==> config.mk <==
export PLATFORM = ihp-sg13g2
export DESIGN_NAME = uart_receiver
export DESIGN_NICKNAME = d
export VERILOG_FILES = /design/src/rtl/uart_pkg.sv /design/src/rtl/sync_2ff.sv /design/src/rtl/uart_receiver.sv
export SDC_FILE = /design/constraint.sdc
export NUM_CORES = 1
export LEC_CHECK = 0
export ABC_AREA = 1
export BUFFER_PORTS_ARGS = -buffer_cell sg13g2_buf_2
export CAP_MARGIN = 15
export CORE_ASPECT_RATIO = 1.1
export CORE_UTILIZATION = 55
export DETAILED_ROUTE_END_ITERATION = 6
export GPL_TIMING_DRIVEN = 0
export PLACE_DENSITY = 0.78
export SYNTH_ARGS = -nofsm -noshare
export SYNTH_HDL_FRONTEND = slang
export SYNTH_SLANG_ARGS = --single-unit
==> constraint.sdc <==
create_clock -name clk -period 1.4 [get_ports clk]
set_input_delay 0.14 -clock clk [delete_from_list [all_inputs] [get_ports clk]]
set_output_delay 0.14 -clock clk [all_outputs]
set_load 0.005 [all_outputs]
==> src/rtl/uart_pkg.sv <==
// Shared UART definitions: receiver state encoding and bit-period divisor helper.
package uart_pkg;

   typedef enum logic [2:0] {
      StIdle,
      StStart,
      StData,
      StStop,
      StBreak
   } uart_rx_state_t;

   // Clock cycles per bit, rounded to nearest.
   function automatic int unsigned uart_divisor(input int unsigned clock_hz,
                                                input int unsigned baud);
      return (clock_hz + baud / 2) / baud;
   endfunction

endpackage

==> src/rtl/sync_2ff.sv <==
// Generic two-flop synchronizer for a single asynchronous input bit.
module sync_2ff #(
   parameter logic ResetVal = 1'b0
) (
   input  logic clk,
   input  logic reset_n,
   input  logic d_i,
   output logic q_o
);

   logic meta_q;
   logic sync_q;

   always_ff @(posedge clk or negedge reset_n) begin
      if (!reset_n) begin
         meta_q <= ResetVal;
         sync_q <= ResetVal;
      end else begin
         meta_q <= d_i;
         sync_q <= meta_q;
      end
   end

   assign q_o = sync_q;

endmodule

==> src/rtl/uart_receiver.sv <==
// 8N1 UART receiver with byte ready/ack handshake and sticky framing/overrun flags.
module uart_receiver
   import uart_pkg::*;
#(
   parameter int unsigned CLOCK_HZ = 6250,
   parameter int unsigned BAUD     = 781
) (
   input  logic       clk,
   input  logic       reset_n,
   input  logic       rx_i,
   output logic [7:0] rx_data_o,
   output logic       rx_ready_o,
   input  logic       rx_ack_i,
   output logic       rx_busy_o,
   output logic       rx_frame_err_o,
   output logic       rx_overrun_o
);

   localparam int unsigned DIVISOR = uart_divisor(CLOCK_HZ, BAUD);
   localparam int unsigned TickW   = (DIVISOR > 1) ? $clog2(DIVISOR) : 1;
   localparam logic [TickW-1:0] TickHalf = TickW'(DIVISOR / 2 - 1);
   localparam logic [TickW-1:0] TickFull = TickW'(DIVISOR - 1);

   generate
      if (DIVISOR < 4) begin : g_bad_divisor
         $error("uart_receiver: DIVISOR must be at least 4");
      end
   endgenerate

   logic rxs;

   sync_2ff #(
      .ResetVal (1'b1)
   ) u_sync_rx (
      .clk     (clk),
      .reset_n (reset_n),
      .d_i     (rx_i),
      .q_o     (rxs)
   );

   uart_rx_state_t   state_q, state_d;
   logic [TickW-1:0] tick_q, tick_d;
   logic [2:0]       bit_q, bit_d;
   logic [7:0]       shift_q, shift_d;
   logic [7:0]       data_q, data_d;
   logic             ready_q, ready_d;
   logic             ferr_q, ferr_d;
   logic             ovr_q, ovr_d;
   logic             byte_done;

   always_ff @(posedge clk or negedge reset_n) begin
      if (!reset_n) begin
         state_q <= StIdle;
         tick_q  <= '0;
         bit_q   <= '0;
         shift_q <= '0;
         data_q  <= '0;
         ready_q <= 1'b0;
         ferr_q  <= 1'b0;
         ovr_q   <= 1'b0;
      end else begin
         state_q <= state_d;
         tick_q  <= tick_d;
         bit_q   <= bit_d;
         shift_q <= shift_d;
         data_q  <= data_d;
         ready_q <= ready_d;
         ferr_q  <= ferr_d;
         ovr_q   <= ovr_d;
      end
   end

   always_comb begin
      state_d   = state_q;
      tick_d    = tick_q;
      bit_d     = bit_q;
      shift_d   = shift_q;
      data_d    = data_q;
      ready_d   = ready_q;
      ferr_d    = ferr_q;
      ovr_d     = ovr_q;
      byte_done = 1'b0;

      unique case (state_q)
         StIdle: begin
            if (!rxs) begin
               state_d = StStart;
               tick_d  = TickHalf;
            end
         end
         StStart: begin
            if (tick_q == '0) begin
               if (!rxs) begin
                  state_d = StData;
                  tick_d  = TickFull;
                  bit_d   = 3'd0;
               end else begin
                  state_d = StIdle;
               end
            end else begin
               tick_d = tick_q - TickW'(1);
            end
         end
         StData: begin
            if (tick_q == '0) begin
               shift_d[bit_q] = rxs;
               tick_d         = TickFull;
               bit_d          = bit_q + 3'd1;
               if (bit_q == 3'd7) begin
                  state_d = StStop;
               end
            end else begin
               tick_d = tick_q - TickW'(1);
            end
         end
         StStop: begin
            if (tick_q == '0) begin
               if (rxs) begin
                  state_d   = StIdle;
                  byte_done = 1'b1;
               end else begin
                  ferr_d  = 1'b1;
                  state_d = StBreak;
               end
            end else begin
               tick_d = tick_q - TickW'(1);
            end
         end
         StBreak: begin
            // Wait out a held-low line so it is not re-read as start bits.
            if (rxs) begin
               state_d = StIdle;
            end
         end
         default: state_d = StIdle;
      endcase

      if (byte_done) begin
         if (!ready_q || rx_ack_i) begin
            data_d  = shift_q;
            ready_d = 1'b1;
         end else begin
            ovr_d = 1'b1;
         end
      end else if (ready_q && rx_ack_i) begin
         ready_d = 1'b0;
      end
   end

   always_comb begin
      rx_data_o      = data_q;
      rx_ready_o     = ready_q;
      rx_busy_o      = (state_q != StIdle);
      rx_frame_err_o = ferr_q;
      rx_overrun_o   = ovr_q;
   end

endmodule

==> ihp-sg13g2_excerpts/config.mk <==
# Excerpt of ihp-sg13g2/config.mk
# The design's config.mk overrides what is set with ?=.
export DONT_USE_CELLS += \
sg13g2_lgcp_1 \
sg13g2_sighold \
sg13g2_slgcp_1 \
sg13g2_dfrbp_2
export CORE_MARGIN ?= 17.5
export PLACE_DENSITY ?= 0.65
export MIN_ROUTING_LAYER    ?= Metal2
export MAX_ROUTING_LAYER    ?= Metal5
==> ihp-sg13g2_excerpts/tech.lef <==
# Excerpt of ihp-sg13g2/lef/sg13g2_tech.lef
LAYER Metal2
  TYPE ROUTING ;
  DIRECTION VERTICAL ;
  PITCH 0.48 ;
  WIDTH 0.20 ;
END Metal2
LAYER Metal3
  TYPE ROUTING ;
  DIRECTION HORIZONTAL ;
  PITCH 0.42 ;
  WIDTH 0.20 ;
END Metal3
LAYER Metal4
  TYPE ROUTING ;
  DIRECTION VERTICAL ;
  PITCH 0.48 ;
  WIDTH 0.20 ;
END Metal4
LAYER Metal5
  TYPE ROUTING ;
  DIRECTION HORIZONTAL ;
  PITCH 0.42 ;
  WIDTH 0.20 ;
END Metal5
# Excerpt of ihp-sg13g2/lef/sg13g2_stdcell.lef
SITE CoreSite
  CLASS CORE ;
  SIZE 0.48 BY 3.78 ;
END CoreSite
==> ihp-sg13g2_excerpts/setRC.tcl <==
# Excerpt of ihp-sg13g2/setRC.tcl
# Resistance in kohm and capacitance in pF, per um of wire. Final timing uses extracted values instead.
set_layer_rc -layer Metal2 -resistance 2.53519E-03 -capacitance 1.69121E-04
set_layer_rc -layer Metal3 -resistance 1.54329E-03 -capacitance 1.82832E-04
set_layer_rc -layer Metal4 -resistance 6.31424E-04 -capacitance 1.66454E-04
set_layer_rc -layer Metal5 -resistance 6.84051E-04 -capacitance 8.57431E-05
set_wire_rc -signal -resistance 2.07259E-03 -capacitance 1.73072E-04
set_wire_rc -clock -resistance 2.48603E-03 -capacitance 1.44812E-04
==> ihp-sg13g2_excerpts/cells.lib <==
/* Parts of the Liberty data used for synthesis and timing (excerpt, values as in the source).
   Cells: for some kinds of gate, the type with the most instances after synthesis of the first run.
   It also covers part of the worst setup path after layout of the first run. Some of that path's
   arcs have their delay table, with only the index points near the path's slews and loads. The
   other tables are samples, cut to their first index points. Other cells, attributes and tables are
   omitted. */
/* ihp-sg13g2/lib/sg13g2_stdcell_typ_1p20V_25C.lib */
library (sg13g2_stdcell_typ_1p20V_25C) {
  delay_model : table_lookup;
  capacitive_load_unit (1,pf);
  leakage_power_unit : "1pW";
  time_unit : "1ns";
  voltage_unit : "1V";
  nom_temperature : 25;
  nom_voltage : 1.2;
  operating_conditions (sg13g2_stdcell_typ_1p20V_25C) {
    process : 1;
    temperature : 25;
    voltage : 1.2;
  }
  power_lut_template (POWER_7x7ds1) {
    variable_1 : input_transition_time;
    variable_2 : total_output_net_capacitance;
  }
  lu_table_template (TIMING_DELAY_7x7ds1) {
    variable_1 : input_net_transition;
    variable_2 : total_output_net_capacitance;
  }
  power_lut_template (passive_POWER_7x1ds1) {
    variable_1 : input_transition_time;
  }
  cell (sg13g2_buf_1) {
    area : 7.2576;
    pin (X) {
      direction : "output";
      function : "A";
      timing () {
        related_pin : "A";
        timing_sense : positive_unate;
        timing_type : combinational;
        cell_fall (TIMING_DELAY_7x7ds1) {
          index_1 ("0.0186, 0.0966");
          index_2 ("0.0234, 0.039");
          values ( \
            "0.107891, 0.142774", \
            "0.142136, 0.177085" \
          );
        }
      }
    }
    pin (A) {
      direction : "input";
      capacitance : 0.00226339;
    }
  }
  cell (sg13g2_buf_2) {
    area : 9.072;
    pin (X) {
      direction : "output";
      function : "A";
      timing () {
        related_pin : "A";
        timing_sense : positive_unate;
        timing_type : combinational;
        cell_rise (TIMING_DELAY_7x7ds1) {
          index_1 ("0.0186, 0.0966");
          index_2 ("0.001, 0.0468");
          values ( \
            "0.0560683, 0.126202", \
            "0.0935084, 0.164723" \
          );
        }
      }
    }
    pin (A) {
      direction : "input";
      capacitance : 0.00261926;
    }
  }
  cell (sg13g2_dfrbpq_1) {
    area : 48.9888;
    cell_leakage_power : 510.516;
    pin (Q) {
      direction : "output";
      function : "IQ";
      timing () {
        related_pin : "CLK";
        timing_sense : non_unate;
        timing_type : rising_edge;
        cell_fall (TIMING_DELAY_7x7ds1) {
          index_1 ("0.0186, 0.0966, 0.174");
          index_2 ("0.001, 0.0234");
          values ( \
            "0.154285, 0.209118", \
            "0.191894, 0.246853", \
            "0.217177, 0.272107" \
          );
        }
      }
    }
    pin (CLK) {
      direction : "input";
      capacitance : 0.00276968;
      internal_power () {
        rise_power (passive_POWER_7x1ds1) {
          index_1 ("0.0186, 0.0966");
          values ( \
            "0.0110468, 0.0106605" \
          );
        }
      }
    }
    pin (D) {
      direction : "input";
      capacitance : 0.00141962;
    }
    pin (RESET_B) {
      direction : "input";
      capacitance : 0.00508666;
    }
    ff (IQ,IQN) {
      clear : "RESET_B'";
      clocked_on : "CLK";
      next_state : "D";
    }
  }
  cell (sg13g2_inv_1) {
    area : 5.4432;
    cell_leakage_power : 63.0032;
    pin (Y) {
      direction : "output";
      function : "!(A)";
    }
    pin (A) {
      direction : "input";
      capacitance : 0.00286745;
    }
  }
  cell (sg13g2_inv_4) {
    area : 10.8864;
    pin (Y) {
      direction : "output";
      function : "!(A)";
      timing () {
        related_pin : "A";
        timing_sense : negative_unate;
        timing_type : combinational;
        cell_rise (TIMING_DELAY_7x7ds1) {
          index_1 ("0.0186, 0.0966, 0.174");
          index_2 ("0.001, 0.0936");
          values ( \
            "0.01671, 0.0844096", \
            "0.031066, 0.126824", \
            "0.0379709, 0.16034" \
          );
        }
      }
    }
    pin (A) {
      direction : "input";
      capacitance : 0.0112211;
    }
  }
  cell (sg13g2_nand2_1) {
    area : 7.2576;
    cell_leakage_power : 81.2456;
    pin (Y) {
      direction : "output";
      function : "!(A*B)";
      timing () {
        related_pin : "A";
        timing_sense : negative_unate;
        timing_type : combinational;
        cell_rise (TIMING_DELAY_7x7ds1) {
          index_1 ("0.0966, 0.174");
          index_2 ("0.001, 0.0234, 0.039");
          values ( \
            "0.0437056, 0.129513, 0.174291", \
            "0.0541793, 0.163308, 0.213434" \
          );
        }
      }
      internal_power () {
        related_pin : "B";
        rise_power (POWER_7x7ds1) {
          index_1 ("0.0186, 0.0966");
          index_2 ("0.001, 0.0234, 0.039");
          values ( \
            "0.00191815, 0.00206323, 0.00203896", \
            "0.00176814, 0.00192937, 0.00193448" \
          );
        }
      }
    }
    pin (A) {
      direction : "input";
      capacitance : 0.00288593;
    }
    pin (B) {
      direction : "input";
      capacitance : 0.00297812;
    }
  }
  cell (sg13g2_nand2_2) {
    area : 10.8864;
    pin (Y) {
      direction : "output";
      function : "!(A*B)";
      timing () {
        related_pin : "B";
        timing_sense : negative_unate;
        timing_type : combinational;
        cell_fall (TIMING_DELAY_7x7ds1) {
          index_1 ("0.0186, 0.0966");
          index_2 ("0.001, 0.0468, 0.078");
          values ( \
            "0.0335398, 0.133185, 0.199677", \
            "0.0573555, 0.170153, 0.237361" \
          );
        }
      }
    }
    pin (A) {
      direction : "input";
      capacitance : 0.00559162;
    }
    pin (B) {
      direction : "input";
      capacitance : 0.00571313;
    }
  }
  cell (sg13g2_nor2_1) {
    area : 7.2576;
    cell_leakage_power : 82.9235;
    pin (Y) {
      direction : "output";
      function : "!(A+B)";
    }
    pin (A) {
      direction : "input";
      capacitance : 0.00304068;
    }
    pin (B) {
      direction : "input";
      capacitance : 0.00291906;
    }
  }
  cell (sg13g2_nor2_2) {
    area : 10.8864;
    pin (Y) {
      direction : "output";
      function : "!(A+B)";
      timing () {
        related_pin : "B";
        timing_sense : negative_unate;
        timing_type : combinational;
        cell_rise (TIMING_DELAY_7x7ds1) {
          index_1 ("0.0186, 0.0966");
          index_2 ("0.001, 0.0234");
          values ( \
            "0.0310609, 0.0993172", \
            "0.0515849, 0.133242" \
          );
        }
      }
    }
    pin (A) {
      direction : "input";
      capacitance : 0.00580332;
    }
    pin (B) {
      direction : "input";
      capacitance : 0.00560432;
    }
  }
}
# Yosys cells after proc, flatten, opt, wreduce, memory -nomap -nowiden
# Cells that the tools add are included.
dict set report classes {
  n_bitwise 2
  muxes 28
  reduce_logical 18
  order_cmp 2
  addsub 2
  n_eq_ne 15
}
# operator count
set ops {}
lappend ops {{3-bit two-way mux} 15}
lappend ops {{3-bit case mux with 5 select lines} 1}
lappend ops {{2-bit inequality test (second input constant)} 7}
lappend ops {{3-bit case mux with 4 select lines} 1}
lappend ops {{8-bit bitwise mux} 1}
lappend ops {{2-bit AND reduction} 4}
lappend ops {{4-bit AND reduction} 2}
lappend ops {{1-bit two-way mux} 7}
lappend ops {{3-bit by 2-bit == test with 1-bit output (second input constant)} 2}
lappend ops {{3-bit == test (second input constant)} 2}
lappend ops {{3-bit zero test} 2}
lappend ops {{3-bit case mux with 2 select lines} 1}
lappend ops {{6-bit AND reduction} 1}
lappend ops {{3-bit by 4-bit < comparator with 1-bit output (second input constant)} 1}
lappend ops {{2-bit by 1-bit inequality test with 1-bit output (second input constant)} 2}
lappend ops {{2-bit nonzero test} 2}
lappend ops {{4-bit nonzero test} 1}
lappend ops {{3-bit by 1-bit adder with 3-bit output (second input constant)} 1}
lappend ops {{1-bit demux with 3-bit select} 1}
lappend ops {{3-bit by 1-bit == test with 1-bit output (second input constant)} 1}
lappend ops {{3-bit by 1-bit greater-or-equal comparator with 1-bit output (second input constant)} 1}
lappend ops {{3-bit inequality test (second input constant)} 1}
lappend ops {{3-bit AND reduction} 1}
lappend ops {{3-bit nonzero test} 1}
lappend ops {{6 further kinds} 8}
dict set report word_totals {
  reg_bits 30
  out_inout_bits 12
  word_cells 77
  in_bits 4
}

# Longest topological paths before layout
# Gate-level depths: netlist of the first run.
dict set report logic_depth {
  word_depth 5
  ltp_mapped 8
  ltp_nobuf 8
}

# Hierarchy
# A second synthesis of the first run with hierarchy kept.
dict set report unflattened {
  hier_cells 181
  hier_area_um2 2679.9
}
# module seq_area_each_um2 cells_each area_per_inst_um2 instances
set modules_own_cells {}
lappend modules_own_cells {uart_receiver 1371.7 177 2567.4 1}
lappend modules_own_cells {sync_2ff 98.0 4 112.5 1}

# Least setup slack after synthesis of the first run
# No wires, ideal clock.
dict set report synth_timing {
  kind {register -> register}
  from {register tick_q[0]}
  to {register data_q[0], in the netlist rx_data_o[0]}
  period_less_slack_ns 0.966
  path_slack_ns 0.434
  path_buffers 0
  path_stages_with_launch 9
  setup_time_ns 0.120
  arrival_time_ns 0.846
  required_ns 1.280
  cell_sequence {dfrbpq_1 -> nor2_2 -> nand2_2 -> inv_4 -> nand2_2 -> nor2_2 -> nand2_2 -> nand2_1 -> nand2_1}
}
dict set report synth_via {
  elab_chain_cells 4
}
# element line_no
set synth_rtl {}
lappend synth_rtl {{start: declaration} uart_receiver.sv:42} ;# logic [TickW-1:0] tick_q, tick_d;
lappend synth_rtl {{start signal: assignment} uart_receiver.sv:63} ;# tick_q <= tick_d;
lappend synth_rtl {{3-bit zero test} uart_receiver.sv:117} ;# if (tick_q == '0) begin
lappend synth_rtl {{1-bit two-way mux} uart_receiver.sv:117}
lappend synth_rtl {{1-bit two-way mux} uart_receiver.sv:84} ;# unique case (state_q)
lappend synth_rtl {{2-bit AND reduction (no line)} n/a}
lappend synth_rtl {{end signal: assignment} uart_receiver.sv:66} ;# data_q <= data_d;
lappend synth_rtl {{end: declaration} uart_receiver.sv:45} ;# logic [7:0] data_q, data_d;
# No other way between the ends.
# A chain may end at the register's enable or synchronous reset.

# Final worst setup path of the first run
dict set report layout_timing {
  from {register tick_q[0]}
  to {register data_q[7], in the netlist rx_data_o[7]}
}
# Same word-level chain as after synthesis.

# The excerpt's cells in the synthesized netlist of the first run
# cell count area_um2
set synth_cell_usage {}
lappend synth_cell_usage {nand2_1 63 457.2}
lappend synth_cell_usage {dfrbpq_1 30 1469.7}
lappend synth_cell_usage {inv_1 17 92.5}
lappend synth_cell_usage {nor2_1 15 108.9}
lappend synth_cell_usage {nor2_2 4 43.5}
lappend synth_cell_usage {nand2_2 3 32.7}
lappend synth_cell_usage {inv_4 1 10.9}
lappend synth_cell_usage {buf_2 1 9.1}
lappend synth_cell_usage {buf_1 1 7.3}
lappend synth_cell_usage {{types not in the excerpt (8)} 44 411.9}
lappend synth_cell_usage {{all cells} 179 2643.6}

# Worst setup path after layout of the first run, arc by arc
# Loads are pin plus wire capacitance. Wire resistance can move a delay away from a plain table lookup.
dict set report layout_launch {
  kind {register -> register}
  launch_clock_arrival_ns 0.2366
}
# cell arc edges input_wire_delay_ns input_transition_ns fanout load_pF arc_delay_ns
set layout_arcs {}
lappend layout_arcs {dfrbpq_1 CLK->Q rise->fall 0.0000 0.0548 4 0.0211 0.2206}
lappend layout_arcs {nor2_2 B->Y fall->rise 0.0005 0.0725 3 0.0135 0.0885}
lappend layout_arcs {nand2_2 A->Y rise->fall 0.0001 0.0783 6 0.0338 0.1266}
lappend layout_arcs {inv_4 A->Y fall->rise 0.0006 0.1170 4 0.0178 0.0515}
lappend layout_arcs {nand2_2 B->Y rise->fall 0.0001 0.0406 5 0.0244 0.0928}
lappend layout_arcs {nor2_2 B->Y fall->rise 0.0004 0.0932 3 0.0162 0.1054}
lappend layout_arcs {buf_2 A->X rise->rise 0.0002 0.0913 8 0.0356 0.1442}
lappend layout_arcs {nand2_2 A->Y rise->fall 0.0007 0.0825 2 0.0096 0.0669}
lappend layout_arcs {buf_1 A->X fall->fall 0.0001 0.0497 8 0.0326 0.1418}
lappend layout_arcs {nand2_1 A->Y fall->rise 0.0004 0.1065 1 0.0083 0.0740}
lappend layout_arcs {nand2_1 A->Y rise->fall 0.0001 0.0577 1 0.0027 0.0495}
dict set report layout_path_end {
  arrival_time_ns 1.4017
  required_ns 1.5164
  path_slack_ns 0.1146
}

==> flow_metrics.py, run 1 <==
metrics = {
    "run_status": {
        "status": "finished clean",
    },
    "final_layout": {
        "syn2layout_area_growth_pct": 12.1,
        "num_antenna_cells": 0,
        "instances_no_fill": 216,
        "fin_nets": 220,
        "drive_gt1_frac": 0.162,
    },
    "setup_path": {
        "ff2ff_setup_slack_ns": 0.11,
        "critical-path-top-delay-family": "simple AND/OR/NAND/NOR gates",
        "slowest_stage": "dfrbpq_1",
        "worst_path_largest_cell_delay_ns": 0.22,
        "worstPathMaxFanout": 8,
        "ff2ff_path_depth": 10,
        "r2r-start": "tick_q[0]$_DFFE_PN0P_",
        "crit_path_end_kind": "flip-flop",
        "worstSetupPathType": "reg2reg",
        "critical_path.reg2reg.endpoint": "rx_data_o[7]$_DFFE_PN0P_",
        "cp_cell_sequence": "nor2_2 > nand2_2 > inv_4 > nand2_2 > nor2_2 > buf_2 > nand2_2 > buf_1 > nand2_1 > nand2_1",
        "arrival_ns": 1.40,
        "worstPathRequired_ns": 1.52,
        "critPathMostFrequentCell": "nand2_2",
        "start_kind": "flip-flop",
        "cp.buffers_inverters": 3,
    },
    "die": {
        "die_x_um": 101,
        "taps": 0,
        "start_util": 0.591,
        "core_area_sq_um": 4470,
        "die_y_um": 108,
        "fp.dieArea_sq_um": 10900,
        "num_rows": 18,
        "ios": 16,
    },
    "clock_tree": {
        "numCtsBuffers": 9,
        "clk-insertion-delay-late_ns": 0.24,
        "htreeDepth": 3,
        "clk_path_buf_depth": 2,
        "post-cts-setup-buffers": 0,
        "cts_root_buf": "buf_2",
        "clk_pin_slew_ns": 0.05,
        "clock-sinks": 30,
        "cts_tree": "built",
    },
    "power_and_ir_drop": {
        "peakVddDrop_v": 0.00706,
        "p_leak_nw": 106,
        "pwr_density_cell_nw_per_um2": 698,
    },
    "place": {
        "port-buffer-count": 15,
        "post-place-ws_ns": 0.105,
        "hpwl_um": 3170,
        "gp_congestion": 0.492,
        "placedCellCount": 204,
    },
    "synth": {
        "ys_warn_count": 1,
        "synth.distinct_cells": 17,
        "synth_comb_area_leader": "simple AND/OR/NAND/NOR gates",
        "synth-xor-area-share": 0.00549,
        "synth_compound_area_frac": 0.0343,
        "syn_area_per_cell_sq_um": 14.8,
        "netlist_instances": 179,
        "syn_nets": 183,
        "synth-simple-area-share": 0.359,
        "netlist_area_sq_um": 2640,
        "yosys.area.top_type_share": 0.556,
        "synthTopCellsByArea": "dfrbpq_1, nand2_1, nand3_1, nor2_1, inv_1",
        "yosysTopAreaCell": "dfrbpq_1",
        "synthMuxAreaShare": 0,
        "ys_ff_latch": 30,
        "ys_seq_area_frac": 0.556,
    },
    "global_routing": {
        "antenna_found_initial": 0,
        "grtUsageTotal": 0.0580,
        "grt_pass1_wl_um": 6960,
        "gr-total-overflow": 0,
        "grt_pass1_vias": 1264,
        "grt_max_degree": 9,
    },
    "sta": {
        "worst_pin_slew_ns": 0.252,
        "maxSlewHeadroom": 0.900,
        "rsz0062_at_grt": "no",
        "fin_ws_ns": 0.115,
        "slew_violations": 0,
        "fin_setup_tns_ns": 0,
        "drv_fanout": 0,
        "hold_viol_final": 0,
        "final.setup_skew_ns": 0.0109,
        "fin_crit_sh": 0.918,
        "setup_viol": 0,
        "finalCriticalPeriod_ns": 1.29,
        "fmax_mhz": 778,
    },
    "detailed_routing": {
        "routed-wl-metal3_um": 1690,
        "routed_via_density": 5.66,
        "drcViolationCount": 0,
        "dr.first_iter.drc_count": 58,
        "drt-total-wl_um": 4030,
        "firstDrtPassIters": 4,
        "wl_per_cell_um": 18.6,
        "metal4WireLength_um": 146,
        "route.layer.metal2.wl_um": 2190,
        "num_vias": 1222,
        "drtAntennaViolNets": 0,
    },
    "hold_path": {
        "hold_class": "reg2reg",
        "min_from": "u_sync_rx.meta_q$_DFF_PN1_",
        "hold_end": "u_sync_rx.q_o$_DFF_PN1_",
        "whs_path_depth": 0,
    },
    "job": {
        "cap_violations": 0,
    },
}
[metrics by stage]
stage / instance area, sq um / power [W] / hold WS (ns) / util
4_1_cts: 2940 / 0.00208 / 0.00826 / 0.658
3_5_place_dp: 2850 / 0.00176 / 0.189 / 0.637
5_1_grt: 2960 / 0.00217 / 0.206 / 0.662
6_report: 2960 / 0.00207 / 0.199 / 0.662
3_3_place_gp: 2780 / 0.00174 / 0.187 / 0.621
2_1_floorplan: 2640 / 0.00165 / 0.184 / -
[synthesized netlist by cell type]
cell type,count
a21oi_1,7
buf_1,1
buf_2,1
dfrbpq_1,30
inv_1,17
inv_4,1
nand2_1,63
nand2_2,3
nand2b_1,6
nand3_1,24
nor2_1,15
nor2_2,4
nor2b_1,1
nor3_1,1
nor3_2,1
o21ai_1,3
xnor2_1,1
[how the worst max path moves through the flow]
stage                                     endpoint  depth (start not counted)                   from  slack [ns]
after floorplan           rx_data_o[0]$_DFFE_PN0P_                          8  tick_q[0]$_DFFE_PN0P_        0.43
after global placement    rx_data_o[6]$_DFFE_PN0P_                          8  tick_q[0]$_DFFE_PN0P_        0.27
after detailed placement  rx_data_o[1]$_DFFE_PN0P_                         10  tick_q[0]$_DFFE_PN0P_        0.11
after CTS                 rx_data_o[7]$_DFFE_PN0P_                         10  tick_q[0]$_DFFE_PN0P_        0.08
after global routing      rx_data_o[7]$_DFFE_PN0P_                         10  tick_q[0]$_DFFE_PN0P_       0.006
final                     rx_data_o[7]$_DFFE_PN0P_                         10  tick_q[0]$_DFFE_PN0P_        0.11
[worst register-to-register path, stage delays in order (launching register included)]
cell      delay (ns)
dfrbpq_1        0.22
nor2_2          0.09
nand2_2         0.13
inv_4           0.05
nand2_2         0.09
nor2_2          0.11
buf_2           0.14
nand2_2         0.07
buf_1           0.14
nand2_1         0.07
nand2_1         0.05
[per-layer routing]
layer   share of wire  up-vias  track usage
Metal4          0.036        0      0.00287
Metal2           0.54      530        0.155
Metal5              0        -            0
Metal1              -      660            -
Metal3           0.42       32       0.0865
[flip-flops by register name, indices dropped and copies added (netlist names)]
register          cells
rx_data_o             8
shift_q               8
bit_q                 3
state_q               3
tick_q                3
rx_frame_err_o        1
rx_overrun_o          1
rx_ready_o            1
u_sync_rx.meta_q      1
u_sync_rx.q_o         1
[cell families after synthesis]
family          Yosys count
xor+xnor                  1
buf+inv                  20
simple gates            118
flops                    30
compound gates           10
[power breakdown]
group          internal [W]  total [W]  switching [W]
combinational      0.000148   0.000384       0.000236
clock              0.000130   0.000324       0.000194
sequential          0.00130    0.00136      0.0000566
[cell type report]
| type | instances | area, sq um |
|---|---|---|
| clock buffers | 9 | 81.6 |
| repair buffers | 26 | 227 |
| fillers | 233 | 1510 |
| plain buffers | 2 | 16.3 |
| flip-flops and latches | 30 | 1470 |
| inverters | 18 | 103 |
| clock inverters | 2 | 10.9 |
| multi-input cells | 129 | 1050 |
[timing repair]
item                       4_1_cts  5_1_grt
hold endpoints to repair         0        1
setup endpoints to repair        0        7
resized for setup                0        1
hold buffers                     0        1
[cell usage in the layout (no fill, tap or decap)]
master / n
nor2_2: 4
nand2b_1: 6
dlygate4sd3_1: 1
inv_4: 1
dfrbpq_1: 30
buf_1: 10
o21ai_1: 3
nor3_1: 1
a21oi_1: 7
nor2b_1: 1
inv_1: 19
nand2_2: 3
nor3_2: 1
buf_2: 26
nor2_1: 15
nand3_1: 24
xnor2_1: 1
nand2_1: 63
No activity file was read; power rests on OpenSTA's default activity.
==> inputs of run 2 (changes only) <==
--- a/config.mk
+++ b/config.mk
@@ -9,10 +9,10 @@
 export BUFFER_PORTS_ARGS = -buffer_cell sg13g2_buf_2
 export CAP_MARGIN = 15
 export CORE_ASPECT_RATIO = 1.1
-export CORE_UTILIZATION = 55
+export CORE_UTILIZATION = 45
 export DETAILED_ROUTE_END_ITERATION = 6
 export GPL_TIMING_DRIVEN = 0
-export PLACE_DENSITY = 0.78
+export PLACE_DENSITY = 0.65
 export SYNTH_ARGS = -nofsm -noshare
 export SYNTH_HDL_FRONTEND = slang
 export SYNTH_SLANG_ARGS = --single-unit
==> flow_metrics.py, run 2 (synthesized netlist as in run 1, its figures left out) <==
metrics = {
    "sta": {
        "worst_pin_slew_ns": 0.236,
        "fmax_mhz": 796,
        "drv_fanout": 0,
        "fin_crit_sh": 0.898,
        "hold_viol_final": 0,
        "rsz0062_at_grt": "no",
        "final.setup_skew_ns": 0.00289,
        "setup_viol": 0,
        "slew_violations": 0,
        "finalCriticalPeriod_ns": 1.26,
        "maxSlewHeadroom": 0.906,
        "fin_setup_tns_ns": 0,
    },
    "place": {
        "port-buffer-count": 15,
        "hpwl_um": 3070,
        "placedCellCount": 203,
        "dpl_cell_area_sq_um": 2840,
        "gp_congestion": 0.479,
    },
    "final_layout": {
        "drive_gt1_frac": 0.164,
        "instances_no_fill": 214,
        "final_common_cell": "nand2_1",
        "layout_common_cells": "nand2_1, dfrbpq_1, nand3_1",
        "syn2layout_area_growth_pct": 13.0,
        "final_area_sq_um": 2990,
        "final_util": 0.545,
        "fin_nets": 218,
        "num_antenna_cells": 0,
    },
    "global_routing": {
        "grtUsageTotal": 0.0482,
        "grt_max_degree": 9,
        "grt_pass1_wl_um": 6620,
        "gr-total-overflow": 0,
        "grt_pass1_vias": 1203,
        "antenna_found_initial": 0,
    },
    "die": {
        "die_y_um": 115,
        "die_x_um": 108,
        "fp.dieArea_sq_um": 12500,
        "start_util": 0.482,
        "core_area_sq_um": 5480,
        "taps": 0,
        "ios": 16,
        "num_rows": 20,
    },
    "power_and_ir_drop": {
        "pwr_density_cell_nw_per_um2": 730,
        "p_total_w": 0.00218,
        "p_leak_nw": 166,
        "peakVddDrop_v": 0.0124,
    },
    "clock_tree": {
        "htreeDepth": 3,
        "clk_pin_slew_ns": 0.04,
        "cts_root_buf": "buf_4",
        "clock-sinks": 30,
        "numCtsBuffers": 9,
        "clk-insertion-delay-late_ns": 0.22,
        "cts_tree": "built",
        "post-cts-setup-buffers": 0,
        "clk_path_buf_depth": 2,
    },
    "setup_path": {
        "ff2ff_setup_slack_ns": 0.14,
        "critPathMostFrequentCell": "nand2_2",
        "worst_path_largest_cell_delay_ns": 0.21,
        "cp_cell_sequence": "nor2_2 > nand2_2 > inv_4 > nand2_2 > nor2_2 > buf_2 > nand2_2 > buf_1 > nand2_1 > nand2_1",
        "worstPathMaxFanout": 8,
        "r2r-start": "tick_q[0]$_DFFE_PN0P_",
        "start_kind": "flip-flop",
        "crit_path_end_kind": "flip-flop",
        "slowest_stage": "dfrbpq_1",
        "ff2ff_path_depth": 10,
        "worstSetupPathType": "reg2reg",
        "worstPathRequired_ns": 1.50,
        "arrival_ns": 1.36,
        "critical_path.reg2reg.endpoint": "rx_data_o[0]$_DFFE_PN0P_",
    },
    "detailed_routing": {
        "route.layer.metal2.wl_um": 2160,
        "metal4WireLength_um": 14,
        "dr.first_iter.drc_count": 68,
        "routed_via_density": 5.55,
        "drtAntennaViolNets": 0,
        "routed-wl-metal3_um": 1800,
        "top_layer_used": "Metal4",
        "drcViolationCount": 0,
        "drt-total-wl_um": 3970,
        "num_vias": 1188,
        "firstDrtPassIters": 4,
        "wl_per_cell_um": 18.6,
    },
    "hold_path": {
        "hold_class": "in2reg",
        "whs_path_depth": 2,
        "min_from": "rx_i",
        "hold_end": "u_sync_rx.meta_q$_DFF_PN1_",
    },
    "run_status": {
        "status": "finished clean",
    },
    "job": {
        "cap_violations": 0,
    },
}
## run 2: what timing repair did
| item | 4_1_cts | 5_1_grt |
|---|---|---|
| gates resized for setup | 0 | 1 |
| setup endpoints to repair | 0 | 7 |
| hold buffers | 0 | 0 |
## run 2: power breakdown
group	switching, W	total, W	internal [W]
sequential	0.0000562	0.00136	0.00131
clock	0.000198	0.000437	0.000239
combinational	0.000236	0.000382	0.000146
## run 2: worst max-delay path: cells and delay by family (launching register included)
family                 cells  cell delay [ns]
AND/OR/NAND/NOR            7             0.61
buffers and inverters      3             0.33
flip-flops                 1             0.21
## run 2: through the flow
stage,worst slack (ns),hold WS [ns]
floorplan,0.434,0.184
detailed placement,0.0960,0.184
global route,0.0248,0.0172
finish,0.143,0.0292
global placement,0.250,0.188
CTS,0.0813,0.0228
## run 2: routing by layer
metal   vias up  global-route usage
Metal2      529               0.123
Metal4        0                   0
Metal3        4              0.0761
Metal1      655                   -
Metal5        -                   0
## run 2: final cells by class
class | instances | area (sq um)
plain buffers | 2 | 16.3
clock buffers | 9 | 131
clock inverters | 2 | 10.9
fillers | 327 | 2490
inverters | 18 | 103
multi-input cells | 129 | 1050
flip-flops and latches | 30 | 1470
repair buffers | 24 | 203
## run 2: how the worst max path moves through the flow
stage	slack (ns)	to	start	cells past startpoint
finish	0.14	rx_data_o[0]$_DFFE_PN0P_	tick_q[0]$_DFFE_PN0P_	10
global route	0.02	rx_data_o[6]$_DFFE_PN0P_	tick_q[0]$_DFFE_PN0P_	10
CTS	0.08	rx_data_o[0]$_DFFE_PN0P_	tick_q[0]$_DFFE_PN0P_	10
detailed placement	0.1	rx_data_o[0]$_DFFE_PN0P_	tick_q[0]$_DFFE_PN0P_	10
global placement	0.25	rx_data_o[6]$_DFFE_PN0P_	tick_q[0]$_DFFE_PN0P_	8
floorplan	0.43	rx_data_o[0]$_DFFE_PN0P_	tick_q[0]$_DFFE_PN0P_	8
==> inputs of run 3 (changes only) <==
--- a/config.mk
+++ b/config.mk
@@ -9,10 +9,10 @@
 export BUFFER_PORTS_ARGS = -buffer_cell sg13g2_buf_2
 export CAP_MARGIN = 15
 export CORE_ASPECT_RATIO = 1.1
-export CORE_UTILIZATION = 45
+export CORE_UTILIZATION = 62
 export DETAILED_ROUTE_END_ITERATION = 6
 export GPL_TIMING_DRIVEN = 0
-export PLACE_DENSITY = 0.65
+export PLACE_DENSITY = 0.86
 export SYNTH_ARGS = -nofsm -noshare
 export SYNTH_HDL_FRONTEND = slang
 export SYNTH_SLANG_ARGS = --single-unit
==> flow_metrics.py, run 3 (synthesized netlist as in run 1, its figures left out) <==
metrics = {
    "run_status": {
        "status": "finished clean",
    },
    "global_routing": {
        "gr-total-overflow": 0,
        "grtUsageTotal": 0.0632,
        "grt_pass1_vias": 1163,
        "grt.busiest_layer": "Metal2",
        "grtUsagemetal4": 0,
        "use_metal2": 0.176,
        "metal3_usage": 0.0876,
        "grt_pass1_wl_um": 6850,
        "grt_max_degree": 9,
        "antenna_found_initial": 0,
    },
    "sta": {
        "rsz0062_at_grt": "no",
        "final.setup_skew_ns": 0.0100,
        "maxSlewHeadroom": 0.898,
        "worst_pin_slew_ns": 0.257,
        "drv_fanout": 0,
        "timing.hold.ws_ns": 0.203,
        "fin_setup_tns_ns": 0,
        "finalCriticalPeriod_ns": 1.23,
        "slew_violations": 0,
        "setup_viol": 0,
        "fmax_mhz": 811,
        "fin_crit_sh": 0.881,
        "hold_viol_final": 0,
    },
    "setup_path": {
        "cp.buffers_inverters": 3,
        "slowest_stage": "dfrbpq_1",
        "worstPathMaxFanout": 8,
        "worstPathRequired_ns": 1.51,
        "setup.worst_path.start": "tick_q[0]$_DFFE_PN0P_",
        "critical-path-top-delay-family": "simple AND/OR/NAND/NOR gates",
        "worstSetupPathType": "reg2reg",
        "worst-path-stages": 10,
        "critPathMostFrequentCell": "nand2_2",
        "start_kind": "flip-flop",
        "worst_path_largest_cell_delay_ns": 0.21,
        "ff2ff_path_depth": 10,
        "r2r-start": "tick_q[0]$_DFFE_PN0P_",
        "arrival_ns": 1.34,
        "cp_cell_sequence": "nor2_2 > nand2_2 > inv_4 > nand2_2 > nor2_2 > buf_2 > nand2_2 > buf_1 > nand2_1 > nand2_1",
        "crit_path_end_kind": "flip-flop",
    },
    "die": {
        "num_rows": 17,
        "taps": 0,
        "fp.dieArea_sq_um": 10100,
        "die_x_um": 97.3,
        "ios": 16,
        "start_util": 0.664,
        "die_y_um": 103,
        "core_area_sq_um": 3980,
    },
    "detailed_routing": {
        "route.layer.metal2.wl_um": 2220,
        "num_vias": 1213,
        "drtAntennaViolNets": 0,
        "routed-wl-metal3_um": 1660,
        "firstDrtPassIters": 4,
        "wl_per_cell_um": 18.5,
        "dr.first_iter.drc_count": 65,
        "routed_via_density": 5.56,
        "metal4WireLength_um": 156,
        "drt-total-wl_um": 4040,
        "drcViolationCount": 0,
    },
    "clock_tree": {
        "cts_tree": "built",
        "numCtsBuffers": 9,
        "clk-insertion-delay-late_ns": 0.23,
        "clk_pin_slew_ns": 0.05,
        "htreeDepth": 3,
        "cts_root_buf": "buf_2",
        "clock-sinks": 30,
        "clk_path_buf_depth": 2,
    },
    "final_layout": {
        "syn2layout_area_growth_pct": 12.6,
        "final_common_cell": "nand2_1",
        "instances_no_fill": 218,
        "drive_gt1_frac": 0.161,
        "layout_common_cells": "nand2_1, dfrbpq_1, buf_2",
        "num_antenna_cells": 0,
        "fin_nets": 222,
    },
    "place": {
        "placedCellCount": 203,
        "hpwl_um": 3140,
        "gp_congestion": 0.455,
        "port-buffer-count": 15,
    },
    "power_and_ir_drop": {
        "pwr_density_cell_nw_per_um2": 699,
        "p_leak_nw": 76.6,
        "p_total_w": 0.00208,
        "peakVddDrop_v": 0.00647,
    },
    "hold_path": {
        "whs_path_depth": 0,
        "min_from": "u_sync_rx.meta_q$_DFF_PN1_",
        "hold_class": "reg2reg",
    },
    "job": {
        "cap_violations": 0,
    },
}
==> run 3: cell count changes in the layout (fill, tap and decap cells not counted), sizes merged <==
cell,before,now
buf,35,38
dlygate4sd3,0,1
==> run 3: power by group <==
part / internal [W] / switching [W] / total, W
clock: 0.000130 / 0.000189 / 0.000319
combinational: 0.000158 / 0.000246 / 0.000404
sequential: 0.00130 / 0.0000567 / 0.00136
total: 0.00159 / 0.000492 / 0.00208
==> run 3: area by class of cell <==
cell class,count,area (sq um)
clock inverter,2,10.9
sequential,30,1470
clock buffer,9,81.6
inverter,18,103
multi-input combinational,129,1050
timing repair buffer,28,241
fill,179,1000
buffer,2,16.3
==> run 3: stage by stage <==
stage	util	worst slack [ns]	instance area (sq um)
final	0.748	0.167	2980
after global routing	0.748	0.0337	2980
after CTS	0.738	0.0641	2940
after detailed placement	0.715	0.0807	2840
after global placement	0.699	0.278	2780
after floorplan	-	0.434	2640
==> run 3: worst register-to-register path: stages, from the launching register on <==
cell and delay (ns):
dfrbpq_1 0.21, nor2_2 0.09, nand2_2 0.11, inv_4 0.04, nand2_2 0.09, nor2_2 0.10, buf_2 0.14, nand2_2 0.07
buf_1 0.15, nand2_1 0.06, nand2_1 0.05
==> run 3: routing by layer <==
metal,part of all wire,vias to the layer above
Metal2,0.55,510
Metal3,0.41,33
Metal5,0.00099,-
Metal1,-,668
Metal4,0.039,2
==> run 3: path summary, 6_finish.rpt <==
kind	to	slack [ns]
max in group asynchronous	rx_data_o[6]$_DFFE_PN0P_	0.80
setup / recovery	rx_data_o[6]$_DFFE_PN0P_	0.17
hold reg to reg	u_sync_rx.q_o$_DFF_PN1_	0.20
setup reg to reg	rx_data_o[6]$_DFFE_PN0P_	0.17
min in group asynchronous	bit_q[2]$_DFFE_PN0P_	0.32
hold / removal	u_sync_rx.q_o$_DFF_PN1_	0.20
==> run 3: repair_timing <==
| action | CTS | global route |
|---|---|---|
| gates resized for setup | 0 | 1 |
| hold buffers | 0 | 1 |
| endpoints found under the hold margin | 0 | 1 |
| endpoints found under the setup margin | 0 | 8 |
| setup buffers | 0 | 3 |
